===== src/rtl/buffer_unload_sr.sv =====
// rtl/buffer_unload_sr.sv - parallel-in/serial-out unload register with load/ready handshake
// Accepts a word in IDLE, then drains one bit per enabled clock with valid/last strobes.
module buffer_unload_sr #(
  parameter int buff_len  = 4,
  parameter bit msb_first = 1'b1
) (
  input  logic                clk,
  input  logic                clr,
  input  logic [buff_len-1:0] x,
  input  logic                load,
  input  logic                en,
  output logic                ready,
  output logic                sout,
  output logic                sval,
  output logic                done,
  output logic [buff_len-1:0] q
);

  localparam int cw = $clog2(buff_len);
  localparam logic [cw-1:0] last_cnt = cw'(buff_len - 1);

  typedef enum logic {
    IDLE  = 1'b0,
    SHIFT = 1'b1
  } state_t;

  state_t              state;
  logic [buff_len-1:0] sreg;
  logic [cw-1:0]       cnt;
  logic [buff_len-1:0] sreg_next;
  logic                out_bit;
  logic                busy;
  logic                last;

  always_comb begin
    sreg_next = '0;
    out_bit   = 1'b0;
    if (msb_first) begin
      sreg_next = {sreg[buff_len-2:0], 1'b0};
      out_bit   = sreg[buff_len-1];
    end else begin
      sreg_next = {1'b0, sreg[buff_len-1:1]};
      out_bit   = sreg[0];
    end
  end

  // Outputs decode registered state only; en is the sole input reaching sval/done.
  assign busy  = (state == SHIFT);
  assign last  = (cnt == last_cnt);
  assign ready = ~busy;
  assign sout  = busy & out_bit;
  assign sval  = busy & en;
  assign done  = busy & en & last;
  assign q     = sreg;

  always_ff @(posedge clk or negedge clr) begin
    if (!clr) begin
      state <= IDLE;
      sreg  <= '0;
      cnt   <= '0;
    end else begin
      case (state)
        IDLE: begin
          if (load) begin
            sreg  <= x;
            cnt   <= '0;
            state <= SHIFT;
          end
        end
        SHIFT: begin
          if (en) begin
            sreg <= sreg_next;
            if (last) begin
              cnt   <= '0;
              state <= IDLE;
            end else begin
              cnt <= cnt + cw'(1);
            end
          end
        end
        default: begin
          state <= IDLE;
          sreg  <= '0;
          cnt   <= '0;
        end
      endcase
    end
  end

endmodule

===== config.mk =====
export PLATFORM = asap7
export DESIGN_NAME = buffer_unload_sr
export DESIGN_NICKNAME = d
export VERILOG_FILES = /design/src/rtl/buffer_unload_sr.sv
export SDC_FILE = /design/constraint.sdc
export NUM_CORES = 1
export LEC_CHECK = 0
export BUFFER_PORTS_ARGS = -buffer_cell BUFx2_ASAP7_75t_R
export CELL_PAD_IN_SITES_DETAIL_PLACEMENT = 1
export CELL_PAD_IN_SITES_GLOBAL_PLACEMENT = 2
export CORE_MARGIN = 0.5
export CORE_UTILIZATION = 26
export CORNER = TC
export CTS_CLUSTER_SIZE = 8
export DETAILED_ROUTE_END_ITERATION = 8
export PLACE_DENSITY_LB_ADDON = 0.15
export SYNTH_ARGS = -nofsm -noshare
export SYNTH_HDL_FRONTEND = slang
export SYNTH_SLANG_ARGS = --single-unit

===== constraint.sdc =====
# times in ps, capacitances in fF
create_clock -name clk -period 155 [get_ports clk]
set_input_delay 7.75 -clock clk [delete_from_list [all_inputs] [get_ports clk]]
set_output_delay 7.75 -clock clk [all_outputs]
set_load 2 [all_outputs]

===== asap7_excerpts/config.mk =====
# Excerpt of asap7/config.mk
# The design's config.mk overrides what is set with ?=.
export DONT_USE_CELLS          = *x1p*_ASAP7* *xp*_ASAP7*
export DONT_USE_CELLS          += SDF* ICG*
export IO_PLACER_H             ?= M4
export IO_PLACER_V             ?= M5
export MIN_ROUTING_LAYER       ?= M2
export MIN_CLK_ROUTING_LAYER   ?= M4
export MAX_ROUTING_LAYER       ?= M7

===== asap7_excerpts/tech.lef =====
# Excerpt of asap7/lef/asap7_tech_1x_201209.lef
LAYER M2
  TYPE ROUTING ;
  DIRECTION HORIZONTAL ;
  WIDTH 0.018 ;
  PITCH 0.045 0.036 ;
END M2
LAYER M3
  TYPE ROUTING ;
  DIRECTION VERTICAL ;
  PITCH 0.036 ;
  WIDTH 0.018 ;
END M3
LAYER M4
  TYPE ROUTING ;
  DIRECTION HORIZONTAL ;
  PITCH 0.048 ;
  WIDTH 0.024 ;
END M4
LAYER M5
  TYPE ROUTING ;
  DIRECTION VERTICAL ;
  PITCH 0.048 ;
  WIDTH 0.024 ;
END M5
LAYER M6
  TYPE ROUTING ;
  DIRECTION HORIZONTAL ;
  PITCH 0.064 ;
  WIDTH 0.032 ;
END M6
LAYER M7
  TYPE ROUTING ;
  DIRECTION VERTICAL ;
  PITCH 0.064 ;
  WIDTH 0.032 ;
  TYPE ROUTING ;
  DIRECTION VERTICAL ;
END M7
# Excerpt of asap7/lef/asap7sc7p5t_28_R_1x_220121a.lef
SITE asap7sc7p5t
  CLASS CORE ;
  SIZE 0.054 BY 0.270 ;
END asap7sc7p5t

===== asap7_excerpts/setRC.tcl =====
# Excerpt of asap7/setRC.tcl
# Resistance in kohm and capacitance in fF, per um of wire. Final timing uses extracted values instead.
set_layer_rc -layer M2 -resistance 4.62311E-02 -capacitance 1.84542E-01
set_layer_rc -layer M3 -resistance 3.63251E-02 -capacitance 1.53955E-01
set_layer_rc -layer M4 -resistance 2.03083E-02 -capacitance 1.89434E-01
set_layer_rc -layer M5 -resistance 1.93005E-02 -capacitance 1.71593E-01
set_layer_rc -layer M6 -resistance 1.18619E-02 -capacitance 1.76146E-01
set_layer_rc -layer M7 -resistance 1.25311E-02 -capacitance 1.47030E-01
set_wire_rc -signal -resistance 3.23151E-02 -capacitance 1.73323E-01
set_wire_rc -clock -resistance 5.13971E-02 -capacitance 1.44549E-01

===== asap7_excerpts/cells.lib =====
/* Parts of the Liberty data used for synthesis and timing (excerpt, values as in the source). It
   holds, for a selection of cell families, the type with the most instances after synthesis of run
   1. It also covers part of the worst setup path after layout of run 1. Delay tables are given for
   some arcs of that path. All files have the units and conditions of the first. Other cells,
   attributes and tables are omitted. */
/* asap7/lib/NLDM/asap7sc7p5t_AO_RVT_TT_nldm_211120.lib.gz */
library (asap7sc7p5t_AO_RVT_TT_nldm_211120) {
  delay_model : table_lookup;
  capacitive_load_unit (1,ff);
  leakage_power_unit : "1pW";
  time_unit : "1ps";
  voltage_unit : "1V";
  nom_temperature : 25;
  nom_voltage : 0.7;
  operating_conditions (PVT_0P7V_25C) {
    process : 1;
    temperature : 25;
    voltage : 0.7;
  }
  cell (AO221x1_ASAP7_75t_R) {
    area : 0.1458;
    leakage_power () {
      value : 116.07;
    }
    pin (Y) {
      direction : output;
      function : "(A1 * A2) + (B1 * B2) + (C)";
      max_capacitance : 46.08;
    }
    pin (A1) {
      direction : input;
      capacitance : 0.47191;
      rise_capacitance : 0.464921;
      fall_capacitance : 0.47191;
    }
    pin (A2) {
      direction : input;
      capacitance : 0.437606;
      rise_capacitance : 0.435392;
      fall_capacitance : 0.437606;
    }
    pin (B1) {
      direction : input;
      capacitance : 0.517836;
      rise_capacitance : 0.517645;
      fall_capacitance : 0.517836;
    }
    pin (B2) {
      direction : input;
      capacitance : 0.484954;
      rise_capacitance : 0.484954;
      fall_capacitance : 0.479405;
    }
    pin (C) {
      direction : input;
      capacitance : 0.481658;
      rise_capacitance : 0.475252;
      fall_capacitance : 0.481658;
    }
  }
}
/* asap7/lib/NLDM/asap7sc7p5t_INVBUF_RVT_TT_nldm_220122.lib.gz */
library (asap7sc7p5t_INVBUF_RVT_TT_nldm_211120) {
  lu_table_template (delay_template_7x7_x1) {
    variable_1 : input_net_transition;
    variable_2 : total_output_net_capacitance;
  }
  cell (BUFx6f_ASAP7_75t_R) {
    area : 0.1458;
    pin (Y) {
      direction : output;
      function : "A";
      max_capacitance : 184.32;
      timing () {
        related_pin : "A";
        timing_sense : positive_unate;
        timing_type : combinational;
        cell_fall (delay_template_7x7_x1) {
          index_1 ("5, 10, 20, 40, 80, 160, 320");
          index_2 ("2.88, 5.76, 11.52, 23.04, 46.08, 92.16, 184.32");
          values ( \
            "15.8558, 18.1043, 21.8641, 28.5753, 41.4033, 66.7055, 117.228", \
            "17.6858, 19.9362, 23.7036, 30.4251, 43.2495, 68.5685, 119.083", \
            "21.2604, 23.4789, 27.2467, 33.9522, 46.7578, 72.028, 122.543", \
            "27.2737, 29.6023, 33.501, 40.2615, 53.0502, 78.4474, 128.971", \
            "35.5785, 38.1133, 42.1747, 49.1103, 61.9839, 87.2891, 137.748", \
            "46.8189, 49.6562, 54.0969, 61.3466, 74.2953, 99.6163, 150.213", \
            "62.2754, 65.5446, 70.569, 78.3292, 91.6669, 116.761, 167" \
          );
        }
      }
    }
    pin (A) {
      direction : input;
      capacitance : 1.20287;
      rise_capacitance : 1.20169;
      fall_capacitance : 1.20287;
    }
  }
  cell (INVx1_ASAP7_75t_R) {
    area : 0.04374;
    leakage_power () {
      value : 51.1588;
    }
    pin (Y) {
      direction : output;
      function : "!A";
      max_capacitance : 46.08;
    }
    pin (A) {
      direction : input;
      capacitance : 0.619928;
      rise_capacitance : 0.619928;
      fall_capacitance : 0.619647;
    }
  }
}
/* asap7/lib/NLDM/asap7sc7p5t_OA_RVT_TT_nldm_211120.lib.gz */
library (asap7sc7p5t_OA_RVT_TT_nldm_211120) {
  cell (OA21x2_ASAP7_75t_R) {
    area : 0.10206;
    leakage_power () {
      value : 177.822;
    }
    pin (Y) {
      direction : output;
      function : "(A1 * B) + (A2 * B)";
      max_capacitance : 92.16;
    }
    pin (A1) {
      direction : input;
      capacitance : 0.554684;
      rise_capacitance : 0.547145;
      fall_capacitance : 0.554684;
    }
    pin (A2) {
      direction : input;
      capacitance : 0.584891;
      rise_capacitance : 0.583924;
      fall_capacitance : 0.584891;
    }
    pin (B) {
      direction : input;
      capacitance : 0.572654;
      rise_capacitance : 0.572654;
      fall_capacitance : 0.565111;
    }
  }
}
/* asap7/lib/NLDM/asap7sc7p5t_SEQ_RVT_TT_nldm_220123.lib */
library (asap7sc7p5t_SEQ_RVT_TT_nldm_220123) {
  lu_table_template (delay_template_7x7) {
    variable_1 : input_net_transition;
    variable_2 : total_output_net_capacitance;
  }
  cell (DFFASRHQNx1_ASAP7_75t_R) {
    area : 0.37908;
    leakage_power () {
      value : 288.555;
    }
    pin (QN) {
      direction : output;
      function : "IQN";
      max_capacitance : 46.08;
      timing () {
        related_pin : "CLK";
        timing_sense : non_unate;
        timing_type : rising_edge;
        cell_fall (delay_template_7x7) {
          index_1 ("5, 10, 20, 40, 80, 160, 320");
          index_2 ("0.72, 1.44, 2.88, 5.76, 11.52, 23.04, 46.08");
          values ( \
            "52.3163, 58.133, 67.2161, 80.6453, 102.26, 141.037, 216.121", \
            "54.0278, 59.8579, 68.9454, 82.3745, 103.994, 142.767, 217.848", \
            "57.3852, 63.2169, 72.3062, 85.7377, 107.359, 146.133, 221.215", \
            "63.0432, 68.8819, 77.9739, 91.4094, 113.046, 151.79, 226.828", \
            "71.2421, 77.1001, 86.1947, 99.6339, 121.274, 160.028, 235.072", \
            "82.509, 88.3227, 97.4044, 110.844, 132.466, 171.227, 246.26", \
            "97.6352, 103.419, 112.47, 125.896, 147.549, 186.348, 261.403" \
          );
        }
      }
    }
    pin (CLK) {
      direction : input;
      capacitance : 0.462899;
      rise_capacitance : 0.462899;
      fall_capacitance : 0.461096;
    }
    pin (D) {
      direction : input;
      capacitance : 0.561679;
      rise_capacitance : 0.561679;
      fall_capacitance : 0.558755;
    }
    pin (RESETN) {
      direction : input;
      capacitance : 0.73979;
      rise_capacitance : 0.73979;
      fall_capacitance : 0.737324;
    }
    pin (SETN) {
      direction : input;
      capacitance : 1.07945;
      rise_capacitance : 1.07724;
      fall_capacitance : 1.07945;
    }
    ff (IQN,IQNN) {
      clear : "!SETN";
      clocked_on : "CLK";
      next_state : "!D";
      preset : "!RESETN";
    }
  }
}
/* asap7/lib/NLDM/asap7sc7p5t_SIMPLE_RVT_TT_nldm_211120.lib.gz */
library (asap7sc7p5t_SIMPLE_RVT_TT_nldm_211120) {
  lu_table_template (delay_template_7x7_x1) {
    variable_1 : input_net_transition;
    variable_2 : total_output_net_capacitance;
  }
  cell (AND3x1_ASAP7_75t_R) {
    area : 0.08748;
    leakage_power () {
      value : 100.76;
    }
    pin (Y) {
      direction : output;
      function : "(A * B * C)";
      max_capacitance : 46.08;
    }
    pin (A) {
      direction : input;
      capacitance : 0.589755;
      rise_capacitance : 0.589102;
      fall_capacitance : 0.589755;
    }
    pin (B) {
      direction : input;
      capacitance : 0.553015;
      rise_capacitance : 0.553015;
      fall_capacitance : 0.541101;
    }
    pin (C) {
      direction : input;
      capacitance : 0.55229;
      rise_capacitance : 0.55229;
      fall_capacitance : 0.539277;
    }
  }
  cell (OR4x1_ASAP7_75t_R) {
    area : 0.10206;
    pin (Y) {
      direction : output;
      function : "(A) + (B) + (C) + (D)";
      max_capacitance : 46.08;
      timing () {
        related_pin : "C";
        timing_sense : positive_unate;
        timing_type : combinational;
        cell_fall (delay_template_7x7_x1) {
          index_1 ("5, 10, 20, 40, 80, 160, 320");
          index_2 ("0.72, 1.44, 2.88, 5.76, 11.52, 23.04, 46.08");
          values ( \
            "35.9731, 40.037, 46.6531, 57.6871, 77.3839, 115.103, 189.812", \
            "37.0221, 41.0928, 47.6996, 58.7343, 78.4318, 116.153, 190.878", \
            "39.0437, 43.1296, 49.7185, 60.7637, 80.4681, 118.192, 192.902", \
            "42.902, 46.9748, 53.553, 64.5761, 84.3151, 121.999, 196.723", \
            "48.9047, 53.1594, 59.9944, 71.2785, 91.1183, 128.847, 203.599", \
            "57.799, 62.252, 69.3914, 80.9664, 101.113, 139.253, 214.079", \
            "72.4638, 77.395, 85.0351, 97.0847, 117.632, 155.857, 231.049" \
          );
        }
      }
    }
    pin (A) {
      direction : input;
      capacitance : 0.596175;
      rise_capacitance : 0.596175;
      fall_capacitance : 0.592498;
    }
    pin (B) {
      direction : input;
      capacitance : 0.551855;
      rise_capacitance : 0.541074;
      fall_capacitance : 0.551855;
    }
    pin (C) {
      direction : input;
      capacitance : 0.547777;
      rise_capacitance : 0.537029;
      fall_capacitance : 0.547777;
    }
    pin (D) {
      direction : input;
      capacitance : 0.567232;
      rise_capacitance : 0.554792;
      fall_capacitance : 0.567232;
    }
  }
}

After elaboration in Yosys (flattened, before gate mapping) --
Index checks and enable logic that the tools add are counted.
Word-level totals: logic and storage cells 23, bits in registers 7, output and inout port bits 8, bits of input ports 8
Operators by class: $add $sub $neg 1, bitwise logic cells 4, reduce and logical (&&, ||, !) cells 1, eq/ne operators 3, muxes and demuxes 11
Operator list (number):
- $mux 4 | 2
- $pmux 4 s2 | 1
- $mux 2 | 3
- $ne 2x2->1 const B | 2
- $pmux 2 s2 | 1
- $and 1x1->1 | 3
- $mux 1 | 3
- $add 2x1->2 const B | 1
- $eq 2x2->1 const B | 1
- $pmux 1 s2 | 1
- $reduce_and 2->1 | 1
- $not 1->1 | 1

Logic depth before layout (Yosys ltp) --
Gate-level depths: netlist of run 1.
word-level depth 4, mapped depth 4, depth with buffers taken out 3

Worst setup path after synthesis of run 1 --
OpenSTA, ideal clock, no wires.
kind flip-flop to flip-flop, start register state, in the netlist busy, end register sreg[2], in the netlist q[2], path buffers 1, arrival time 155.9 ps, period minus slack after synthesis 177.3 ps, cell stages (with the launch flop) 5, setup slack -22.3 ps, setup time 21.4 ps, data required time 133.6 ps, cell sequence DFFASRHQNx1 -> BUFx6f -> INVx5 -> AND2x4 -> AO221x1
Between the ends: word-level cells in the longest chain between the ends 3, elaborated cells between the ends (all ways) 5, classes of those cells 2 x eq/ne; 1 x mux; 1 x bitwise; 1 x reduce/logical
Ends and longest elaborated chain:
- start: declaration | RTL line 27 | state_t state;
- start signal: assignment | RTL line 58 | state <= IDLE;
- start signal: assignment | RTL line 67 | state <= SHIFT;
- start signal: assignment | RTL line 75 | state <= IDLE;
- $not 1->1
- $ne 2x2->1 (no line)
- $reduce_and 2->1 (no line)
- end signal: assignment | RTL line 72 | sreg <= sreg_next;
- end: declaration | RTL line 28 | logic [buff_len-1:0] sreg;
Parallel ways exist; a longest one is shown, timed or not. A chain may end at the register's enable or synchronous reset.

Worst setup path after layout of run 1 --
start register state, in the netlist busy, end output port done
Between the ends: word-level cells in the longest chain between the ends 2
Ends and longest elaborated chain:
- $and 1x1->1 (2 in a row) | RTL line 53 | assign done = busy & en & last;
- end: declaration | RTL line 15 | output logic done,
Every way passes these cells.

The excerpt's cells in the synthesized netlist of run 1 --
Instances and area:
- INVx1 | number 9, area 0.394 sq um
- DFFASRHQNx1 | number 7, area 2.654 sq um
- AND3x1 | number 4, area 0.350 sq um
- AO221x1 | number 3, area 0.437 sq um
- OA21x2 | number 2, area 0.204 sq um
- BUFx6f | number 1, area 0.146 sq um
- OR4x1 | number 1, area 0.102 sq um
- types not in the excerpt (10) | number 11, area 1.079 sq um
- all cells | number 38, area 5.365 sq um

Slew, load and delay along the final worst setup path of run 1 --
With extracted wires. A load is pins plus wire; the timer also models wire resistance, so a delay can differ from the table's value at that load.
Launch: kind flip-flop to output port, clock arrival at the launching flip-flop 37.5 ps
Arc by arc:
- DFFASRHQNx1 | pins CLK to QN, transitions rise to fall, input wire delay 0.0 ps, input slew 15.3 ps, fanout 1, load capacitance 1.23 fF, cell delay 59.9 ps, output arrival 97.5 ps
- BUFx6f | pins A to Y, transitions fall to fall, input wire delay 0.1 ps, input slew 25.6 ps, fanout 3, load capacitance 2.71 fF, cell delay 22.8 ps, output arrival 120.3 ps
- OR4x1 | pins C to Y, transitions fall to fall, input wire delay 0.2 ps, input slew 8.1 ps, fanout 2, load capacitance 1.27 fF, cell delay 39.7 ps, output arrival 160.2 ps
- INVx1 | pins A to Y, transitions fall to rise, input wire delay 0.0 ps, input slew 18.2 ps, fanout 1, load capacitance 0.71 fF, cell delay 11.0 ps, output arrival 171.3 ps
- BUFx3 | pins A to Y, transitions rise to rise, input wire delay 0.1 ps, input slew 11.8 ps, fanout 1, load capacitance 2.14 fF, cell delay 18.8 ps, output arrival 190.1 ps
At the end point: arrival time 190.3 ps, data required time 147.2 ps, setup slack -43.0 ps

==> impl_metrics.tcl, run 1 <==
set metrics [dict create \
    run_status "finished, violations left" \
    failing_checks "setup timing" \
    synth_seq_area_share_pct 49.5 \
    report.final.setup_viol 12 \
    fillers 142 \
    rows 16 \
    initial_core_util_pct 27.7 \
    dpl.hpwl_um 92.5 \
    m4_wirelength_um 11 \
    drt_iter0_markers 4 \
    rsz0062_at_grt "yes" \
    crit_path_cell_trace "BUFx6f, OR4x1, INVx1, BUFx3" \
    asyncSetResetFlopFracSynth_pct 100 \
    synth.cell_area_sq_um 5.37 \
    power.leakage_nw 7.49 \
    routed_len_inst_um 1.18 \
    ant_nets 0 \
    power_per_cell_area_nw_per_um2 36300 \
    m2_wirelength_um 46 \
    dominant_register_cell_in_the_synthesized_netlist "DFFASRHQNx1" \
    final_hold_viol_count 0 \
    yosysMostFrequentCell "INVx1" \
    m3_wirelength_um 62 \
    floorplan.die_area_sq_um 30.7 \
    timing.critical_path.arrival_ps 190 \
    crit_path_top_delay_cell "DFFASRHQNx1" \
    core_sq_um 19.4 \
    finalSetupTns_ps -315 \
    cap_viol_max_count 0 \
    chipHeight_um 5.54 \
    worst_ir_drop_vdd_mv 9.80 \
    numCtsBuffers 3 \
    vias 479 \
    synth_common_cells "INVx1, DFFASRHQNx1, AND3x1" \
    clk_latency_ps 38 \
    final_max_slew_viol_count 0 \
    clockRootBuffer "BUFx2" \
    final_layout_size_suffix_gt1_share_pct 51.4 \
    worst-endpoint-required_ps 147 \
    worst_clock_skew_ps 1.79 \
    critical_path.startpoint_type "flop" \
    critPathMaxFanout 3 \
    ys_seq_elements 7 \
    highest_layer "M5" \
    grt_pass1_vias 500 \
    grt_pass1_wl_um 208 \
    period_needed_ps 198 \
    grt-ovfl-total 0 \
    synth.largest_area_cell "DFFASRHQNx1" \
    drt_pre_antenna_iters 2 \
    die_x_um 5.54 \
    critical_path.endpoint_type "output pin" \
    syn_to_final_growth_pct 72.6 \
    clk_transition_reported_paths_ps 15 \
    mean_syn_cell_area_sq_um 0.141 \
    yosys.cell_types.count 17 \
    post_synth_main_area_contributors "DFFASRHQNx1, AO221x1, INVx1, AND3x1, OA21x2" \
    fmax_ghz 5.05 \
    antennaDiodeCount 0 \
    min_path_type "in -> reg" \
    syn-instance-count 38 \
    io_buffer_count 15 \
    final_net_count 83 \
    finalWorstSetupSlack_ps -43.0 \
    critical_path.max_stage_delay_ps 60 \
    timing.setup.critical_path_class "reg -> out" \
    clock_path_buffers 2 \
    worst_slew_margin_relative_to_its_limit_pct 87.2 \
    worst-slew-pin-transition_ps 41.0 \
    layout_worst_path_cycle_share_pct 128 \
    final_wtd_congestion 0.484 \
    routed_wirelength_um 125 \
    netlist.area_leader.share_pct 49.5 \
    place_worst_setup_slack_ps -12.3 \
    grt_util_all_layers_pct 6.01 \
    clock_sink_count 7 \
    yosys_warnings 1 \
    htree_levels 1 \
    worst-r2r-setup-slack_ps -29 \
    detail_route.vias_per_cell 4.52 \
    tritoncts "built" \
    grt_max_degree 8 \
    detail_route.drc_violations 0 \
    num_io_pins 16 \
]
==> critical path, delay by kind of cell (launching register included) <==
family	cells	cell delay [ps]
DFF	1	60
buffers and inverters	3	53
and+or+nand+nor	1	40
==> power by group <==
group          internal (mW)  total (mW)  switching, mW
clock                 0.0260      0.0467         0.0207
combinational          0.112       0.193         0.0810
sequential            0.0810      0.0965         0.0154
total                  0.219       0.336          0.117
==> cell usage in the layout (no fill, tap or decap), types with 2 or more instances in the layout <==
cell	synthesis	layout
DFFASRHQNx1	7	7
BUFx2	0	19
TIEHIx1	1	7
AND3x1	4	4
INVx1	9	9
AO221x1	3	3
OA21x2	2	2
BUFx3	0	6
BUFx6f	1	6
==> cell families (layout without fill, tap and decap cells) <==
group	count (synthesis)	after routing	share of synthesized area, %
other cells	1	7	0.815
simple gates	10	10	17.9
flops	7	7	49.5
compound gates	9	9	19.8
buf+inv	11	41	12.0
==> registers in the layout, indices dropped and copies added, names as in the netlist <==
| signal | cells |
|---|---|
| busy | 1 |
| cnt | 2 |
| q | 4 |
==> layer usage <==
metal / GRT usage [%] / vias up
M7: 0 / -
M5: 3.35 / 0
M6: 0 / 0
M2: 12.3 / 253
M3: 11.4 / 21
M4: 2.80 / 12
M1: - / 193
==> final cells by class <==
| cell class | instances | area, sq um | area share (%) |
|---|---|---|---|
| Clock buffer | 4 | 0.292 | 3.15 |
| Inverter | 10 | 0.496 | 5.35 |
| Multi-Input combinational cell | 19 | 2.08 | 22.5 |
| Sequential cell | 7 | 2.65 | 28.7 |
| Tap cell | 32 | 0.933 | 10.1 |
| Tie cell | 7 | 0.306 | 3.31 |
| Timing Repair Buffer | 27 | 2.49 | 26.9 |
==> worst paths after layout <==
path                            depth (start not counted)              from                to
worst min-delay path                                    3              x[2]  q[2]$_DFFE_PN0P_
max in group asynchronous                               4               clr  q[0]$_DFFE_PN0P_
min in group asynchronous                               4               clr  q[3]$_DFFE_PN0P_
worst max register to register                          5    busy$_DFF_PN0_  q[3]$_DFFE_PN0P_
worst min register to register                          2  q[0]$_DFFE_PN0P_  q[0]$_DFFE_PN0P_
worst max-delay path                                    4    busy$_DFF_PN0_              done
==> stage by stage <==
| step | power [mW] | hold slack, ps | instance area, sq um | instances | utilization, % |
|---|---|---|---|---|---|
| finish | 0.336 | 6.77 | 9.26 | 106 | 47.8 |
| global route | 0.348 | 7.37 | 9.26 | 106 | 47.8 |
| CTS | 0.322 | 0.249 | 8.94 | 103 | 46.2 |
| detailed placement | 0.239 | 7.59 | 7.74 | 92 | 40.0 |
| global placement | 0.238 | 7.45 | 7.74 | 92 | 40.0 |
| floorplan | 0.196 | -13.4 | 5.63 | 44 | - |
==> timing repair <==
item,in CTS,in global routing
setup endpoints to repair,10,11
pin swaps,5,5
endpoints found under the hold margin,8,1
hold buffers,4,1
gates resized for setup,12,2
setup buffers,3,2
Note: power is estimated with default switching activity, not from simulation.
==> run 2, diff against run 1 <==
Settings changed: CTS_CLUSTER_DIAMETER set to 10.
Clock period 155 ps to 180 ps, I/O delays scaled along.
==> impl_metrics.tcl, run 2 (same netlist as run 1, synthesis figures left out) <==
set metrics [dict create \
    run_status "finished, violations left" \
    failing_checks "setup timing" \
    fin_util_pct 44.4 \
    r2r_end "q[3]$_DFFE_PN0P_" \
    design_power_total_mw 0.257 \
    rows 16 \
    clock_path_buffers 2 \
    floorplan.die_area_sq_um 30.7 \
    routed_wirelength_um 124 \
    crit_path_cell_trace "BUFx6f, OR4x1, INVx1, BUFx3" \
    grt_max_degree 8 \
    worst_r2r_startpoint "busy$_DFF_PN0_" \
    report.final.setup_viol 3 \
    power_per_cell_area_nw_per_um2 29900 \
    syn_to_final_growth_pct 60.1 \
    clk_transition_reported_paths_ps 16 \
    worst_clock_skew_ps 1.99 \
    worst-slew-pin-transition_ps 41.2 \
    drt_pre_antenna_iters 1 \
    grt_pass1_wl_um 204 \
    cap_viol_max_count 0 \
    worst_ir_drop_vdd_mv 6.59 \
    min_from "x[1]" \
    ant_nets 0 \
    fmax_ghz 5.00 \
    place_worst_setup_slack_ps 12.3 \
    m3_wirelength_um 55 \
    layout_worst_path_cycle_share_pct 111 \
    worstRegToRegCells 5 \
    initial_core_util_pct 27.7 \
    worst-endpoint-required_ps 171 \
    final_layout_size_suffix_gt1_share_pct 47.1 \
    crit_path_top_delay_cell "DFFASRHQNx1" \
    finalWorstSetupSlack_ps -19.9 \
    clock_sink_count 7 \
    final_net_count 79 \
    drt_iter0_markers 0 \
    routed_len_inst_um 1.22 \
    mostFrequentLayoutCell "BUFx2" \
    tritoncts "built" \
    timing.critical_path.arrival_ps 191 \
    critPathMaxFanout 3 \
    vias 487 \
    die_x_um 5.54 \
    power.leakage_nw 6.18 \
    dpl.hpwl_um 95.4 \
    clockRootBuffer "BUFx2" \
    numCtsBuffers 3 \
    final_max_slew_viol_count 0 \
    core_sq_um 19.4 \
    grt-ovfl-total 0 \
    chipHeight_um 5.54 \
    timing.setup.critical_path_class "reg -> out" \
    detail_route.vias_per_cell 4.77 \
    rsz0062_at_grt "yes" \
    clk_latency_ps 37 \
    io_buffer_count 15 \
    min_path_type "in -> reg" \
    critical_path.max_stage_delay_ps 60 \
    num_io_pins 16 \
    timing.critical_path.from "busy$_DFF_PN0_" \
    worst-r2r-setup-slack_ps 2 \
    holdPathEnd "q[1]$_DFFE_PN0P_" \
    htree_levels 1 \
    antennaDiodeCount 0 \
    final_wtd_congestion 0.497 \
    m2_wirelength_um 52 \
    most_frequent_cells_in_the_layout "BUFx2, INVx1, DFFASRHQNx1, TIEHIx1" \
    critical_path.endpoint_type "output pin" \
    m4_wirelength_um 9 \
    grt_util_all_layers_pct 5.91 \
    fillers 150 \
    largest_register_ffs 4 \
    critical_path.startpoint_type "flop" \
    period_needed_ps 200 \
    final_hold_viol_count 0 \
    grt_pass1_vias 490 \
    worst_slew_margin_relative_to_its_limit_pct 87.1 \
    detail_route.drc_violations 0 \
    hold_path_depth 3 \
]
run 2: cell count changes in the layout (fill, tap and decap cells not counted), sizes merged:
cell  previous run  this run
BUF             31        27
run 2: layout make-up:
class,count,area (sq um),area share [%]
tie,7,0.306,3.57
clock buffer,4,0.292,3.40
inverter,10,0.496,5.77
tap,32,0.933,10.9
multi-input combinational,19,2.03,23.6
sequential,7,2.65,30.9
timing repair buffer,23,1.88,21.9
run 2: timing repair:
action | 4_1_cts | 5_1_grt
hold endpoints to repair | 8 | 1
setup buffers | 2 | 0
pin swaps | 1 | 4
endpoints found under the setup margin | 2 | 9
hold buffers | 4 | 1
gates resized for setup | 3 | 0
run 2: per-stage QoR:
| step | setup TNS [ps] | cells | instance area (sq um) | hold slack (ps) |
|---|---|---|---|---|
| after floorplan | 0 | 44 | 5.63 | -12.2 |
| after global placement | 0 | 91 | 7.65 | 8.65 |
| after detailed placement | 0 | 91 | 7.65 | 8.66 |
| after CTS | -40.3 | 101 | 8.51 | 0.831 |
| after global routing | -75.4 | 102 | 8.59 | 7.99 |
| final | -37.5 | 102 | 8.59 | 8.50 |
run 2: critical path, delay by kind of cell, from the launching register on:
kind | cells | cell delay [ps]
flops | 1 | 60
buf+inv | 3 | 53
simple gates | 1 | 40
run 2: worst max-delay path by stage:
| stage | to | slack [ps] | cells past startpoint |
|---|---|---|---|
| after global placement | done | 13 | 4 |
| after CTS | done | -21 | 4 |
| after detailed placement | q[2]$_DFFE_PN0P_ | 12 | 4 |
| after floorplan | q[2]$_DFFE_PN0P_ | 3 | 4 |
| after global routing | done | -28 | 4 |
| final | done | -20 | 4 |
run 2: metal layers:
metal	GRT usage (%)	share of wire (%)
M6	0	0
M5	4.26	5.6
M3	10.8	44
M2	12.2	42
M7	0	0
M4	2.21	7.3
run 2: where the power goes:
group / switching, mW / internal [mW]
clock network: 0.0180 / 0.0224
logic: 0.0632 / 0.0713
registers: 0.0120 / 0.0697
total: 0.0933 / 0.163
==> run 3, diff against run 2 <==
Settings changed: REMOVE_ABC_BUFFERS set to 1.
==> impl_metrics.tcl, run 3 (same netlist as run 1, synthesis figures left out) <==
set metrics [dict create \
    detail_route.drc_violations 0 \
    clock_sink_count 7 \
    routed_len_inst_um 1.10 \
    worst_ir_drop_vdd_mv 7.91 \
    grt_pass1_wl_um 180 \
    critical_path.endpoint_type "output pin" \
    worst-slew-pin-transition_ps 39.2 \
    clockRootBuffer "BUFx2" \
    drt_pre_antenna_iters 2 \
    tritoncts "built" \
    dpl.hpwl_um 85.9 \
    final_non_filler_cells 104 \
    finalWorstSetupSlack_ps -29.5 \
    worst-endpoint-required_ps 171 \
    worst_slew_margin_relative_to_its_limit_pct 87.7 \
    syn_to_final_growth_pct 65.2 \
    power.leakage_nw 6.63 \
    power_per_cell_area_nw_per_um2 31300 \
    final_hold_viol_count 0 \
    period_needed_ps 210 \
    final_layout_size_suffix_gt1_share_pct 48.6 \
    critical_path.startpoint_type "flop" \
    final_max_slew_viol_count 0 \
    fin_util_pct 45.8 \
    grt_max_degree 8 \
    worst_clock_skew_ps 3.04 \
    largest_register_ffs 4 \
    core_sq_um 19.4 \
    grt_pass1_vias 470 \
    design_power_total_mw 0.278 \
    fmax_ghz 4.77 \
    cap_viol_max_count 0 \
    placed_cell_area_sq_um 7.65 \
    m4_wirelength_um 10 \
    grt-ovfl-total 0 \
    detail_route.vias_per_cell 4.62 \
    rows 16 \
    crit_path_top_delay_cell "DFFASRHQNx1" \
    clk_latency_ps 38 \
    min_path_type "in -> reg" \
    crit_path_cell_trace "BUFx6f, OR4x1, INVx1, BUFx3" \
    floorplan.die_area_sq_um 30.7 \
    ant_nets 0 \
    antennaDiodeCount 0 \
    initial_core_util_pct 27.7 \
    grt_util_all_layers_pct 4.98 \
    final_wtd_congestion 0.484 \
    dp.cells 91 \
    critical-path-top-delay-family "flip-flops" \
    mostFrequentLayoutCell "BUFx2" \
    finalHoldWorstSlack_ps 6.99 \
    m3_wirelength_um 57 \
    timing.setup.critical_path_class "reg -> out" \
    num_io_pins 16 \
    chipHeight_um 5.54 \
    layout_worst_path_cycle_share_pct 116 \
    numCtsBuffers 3 \
    critPathMaxFanout 4 \
    clk_transition_reported_paths_ps 18 \
    m2_wirelength_um 42 \
    die_x_um 5.54 \
    htree_levels 1 \
    run_status "finished, violations left" \
    final_net_count 81 \
    most_frequent_cells_in_the_layout "BUFx2, INVx1, DFFASRHQNx1, TIEHIx1, BUFx3" \
    clock_path_buffers 2 \
    postLayoutCellArea_sq_um 8.86 \
    critical_path.max_stage_delay_ps 66 \
    vias 480 \
    io_buffer_count 15 \
    report.final.setup_viol 10 \
    path_buf_inv 3 \
    drt_iter0_markers 3 \
    failing_checks "setup timing" \
    routed_wirelength_um 114 \
    timing.critical_path.arrival_ps 201 \
    rsz0062_at_grt "yes" \
]
==> run 3: changes by cell type in the layout (fill, tap and decap cells not counted), sizes merged <==
cell  previous run  this run
BUF             27        29
==> run 3: worst min-delay path, cell delays in order <==
cell	delay [ps]
BUFx2	15
AND3x1	15
AO221x1	21
==> run 3: repair_timing <==
action | in CTS | in global routing
pin swaps | 1 | 2
hold endpoints to repair | 8 | 1
setup buffers | 4 | 0
gates resized for setup | 4 | 0
hold buffers | 4 | 1
setup endpoints to repair | 2 | 10
==> run 3: stage by stage <==
stage                     setup slack [ps]  TNS [ps]
after floorplan                      -11.6     -58.9
after global placement                3.16         0
after detailed placement              2.02         0
after CTS                            -28.8      -120
after global routing                 -34.7      -177
final                                -29.5      -126
==> run 3: final timing paths <==
kind / to / depth (start not counted) / slack [ps] / from
min in group asynchronous: q[1]$_DFFE_PN0P_ / 4 / 11 / clr
worst max-delay path: done / 4 / -30 / busy$_DFF_PN0_
worst min-delay path: q[2]$_DFFE_PN0P_ / 3 / 7 / x[2]
max in group asynchronous: cnt[1]$_DFFE_PN0P_ / 4 / 151 / clr
worst min register to register: q[0]$_DFFE_PN0P_ / 2 / 71 / q[0]$_DFFE_PN0P_
worst max register to register: q[0]$_DFFE_PN0P_ / 5 / -10 / busy$_DFF_PN0_
==> run 3: cell type report <==
class,count,area (sq um)
Clock buffer,4,0.423
Fill cell,134,10.5
Inverter,10,0.496
Multi-Input combinational cell,19,2.03
Sequential cell,7,2.65
Tap cell,32,0.933
Tie cell,7,0.306
Timing Repair Buffer,25,2.03
==> run 3: routing by layer <==
layer / up-vias / track usage (%) / part of all wire, %
M4: 10 / 1.62 / 8.8
M1: 189 / - / -
M6: 0 / 0 / 0
M7: - / 0 / 0
M3: 22 / 9.90 / 50
M2: 259 / 10.5 / 37
M5: 0 / 2.44 / 2.6
==> run 3: where the power goes <==
| group | switching, mW | internal [mW] | total (mW) |
|---|---|---|---|
| logic | 0.0629 | 0.0738 | 0.137 |
| registers | 0.0126 | 0.0697 | 0.0823 |
| clock network | 0.0188 | 0.0402 | 0.0589 |
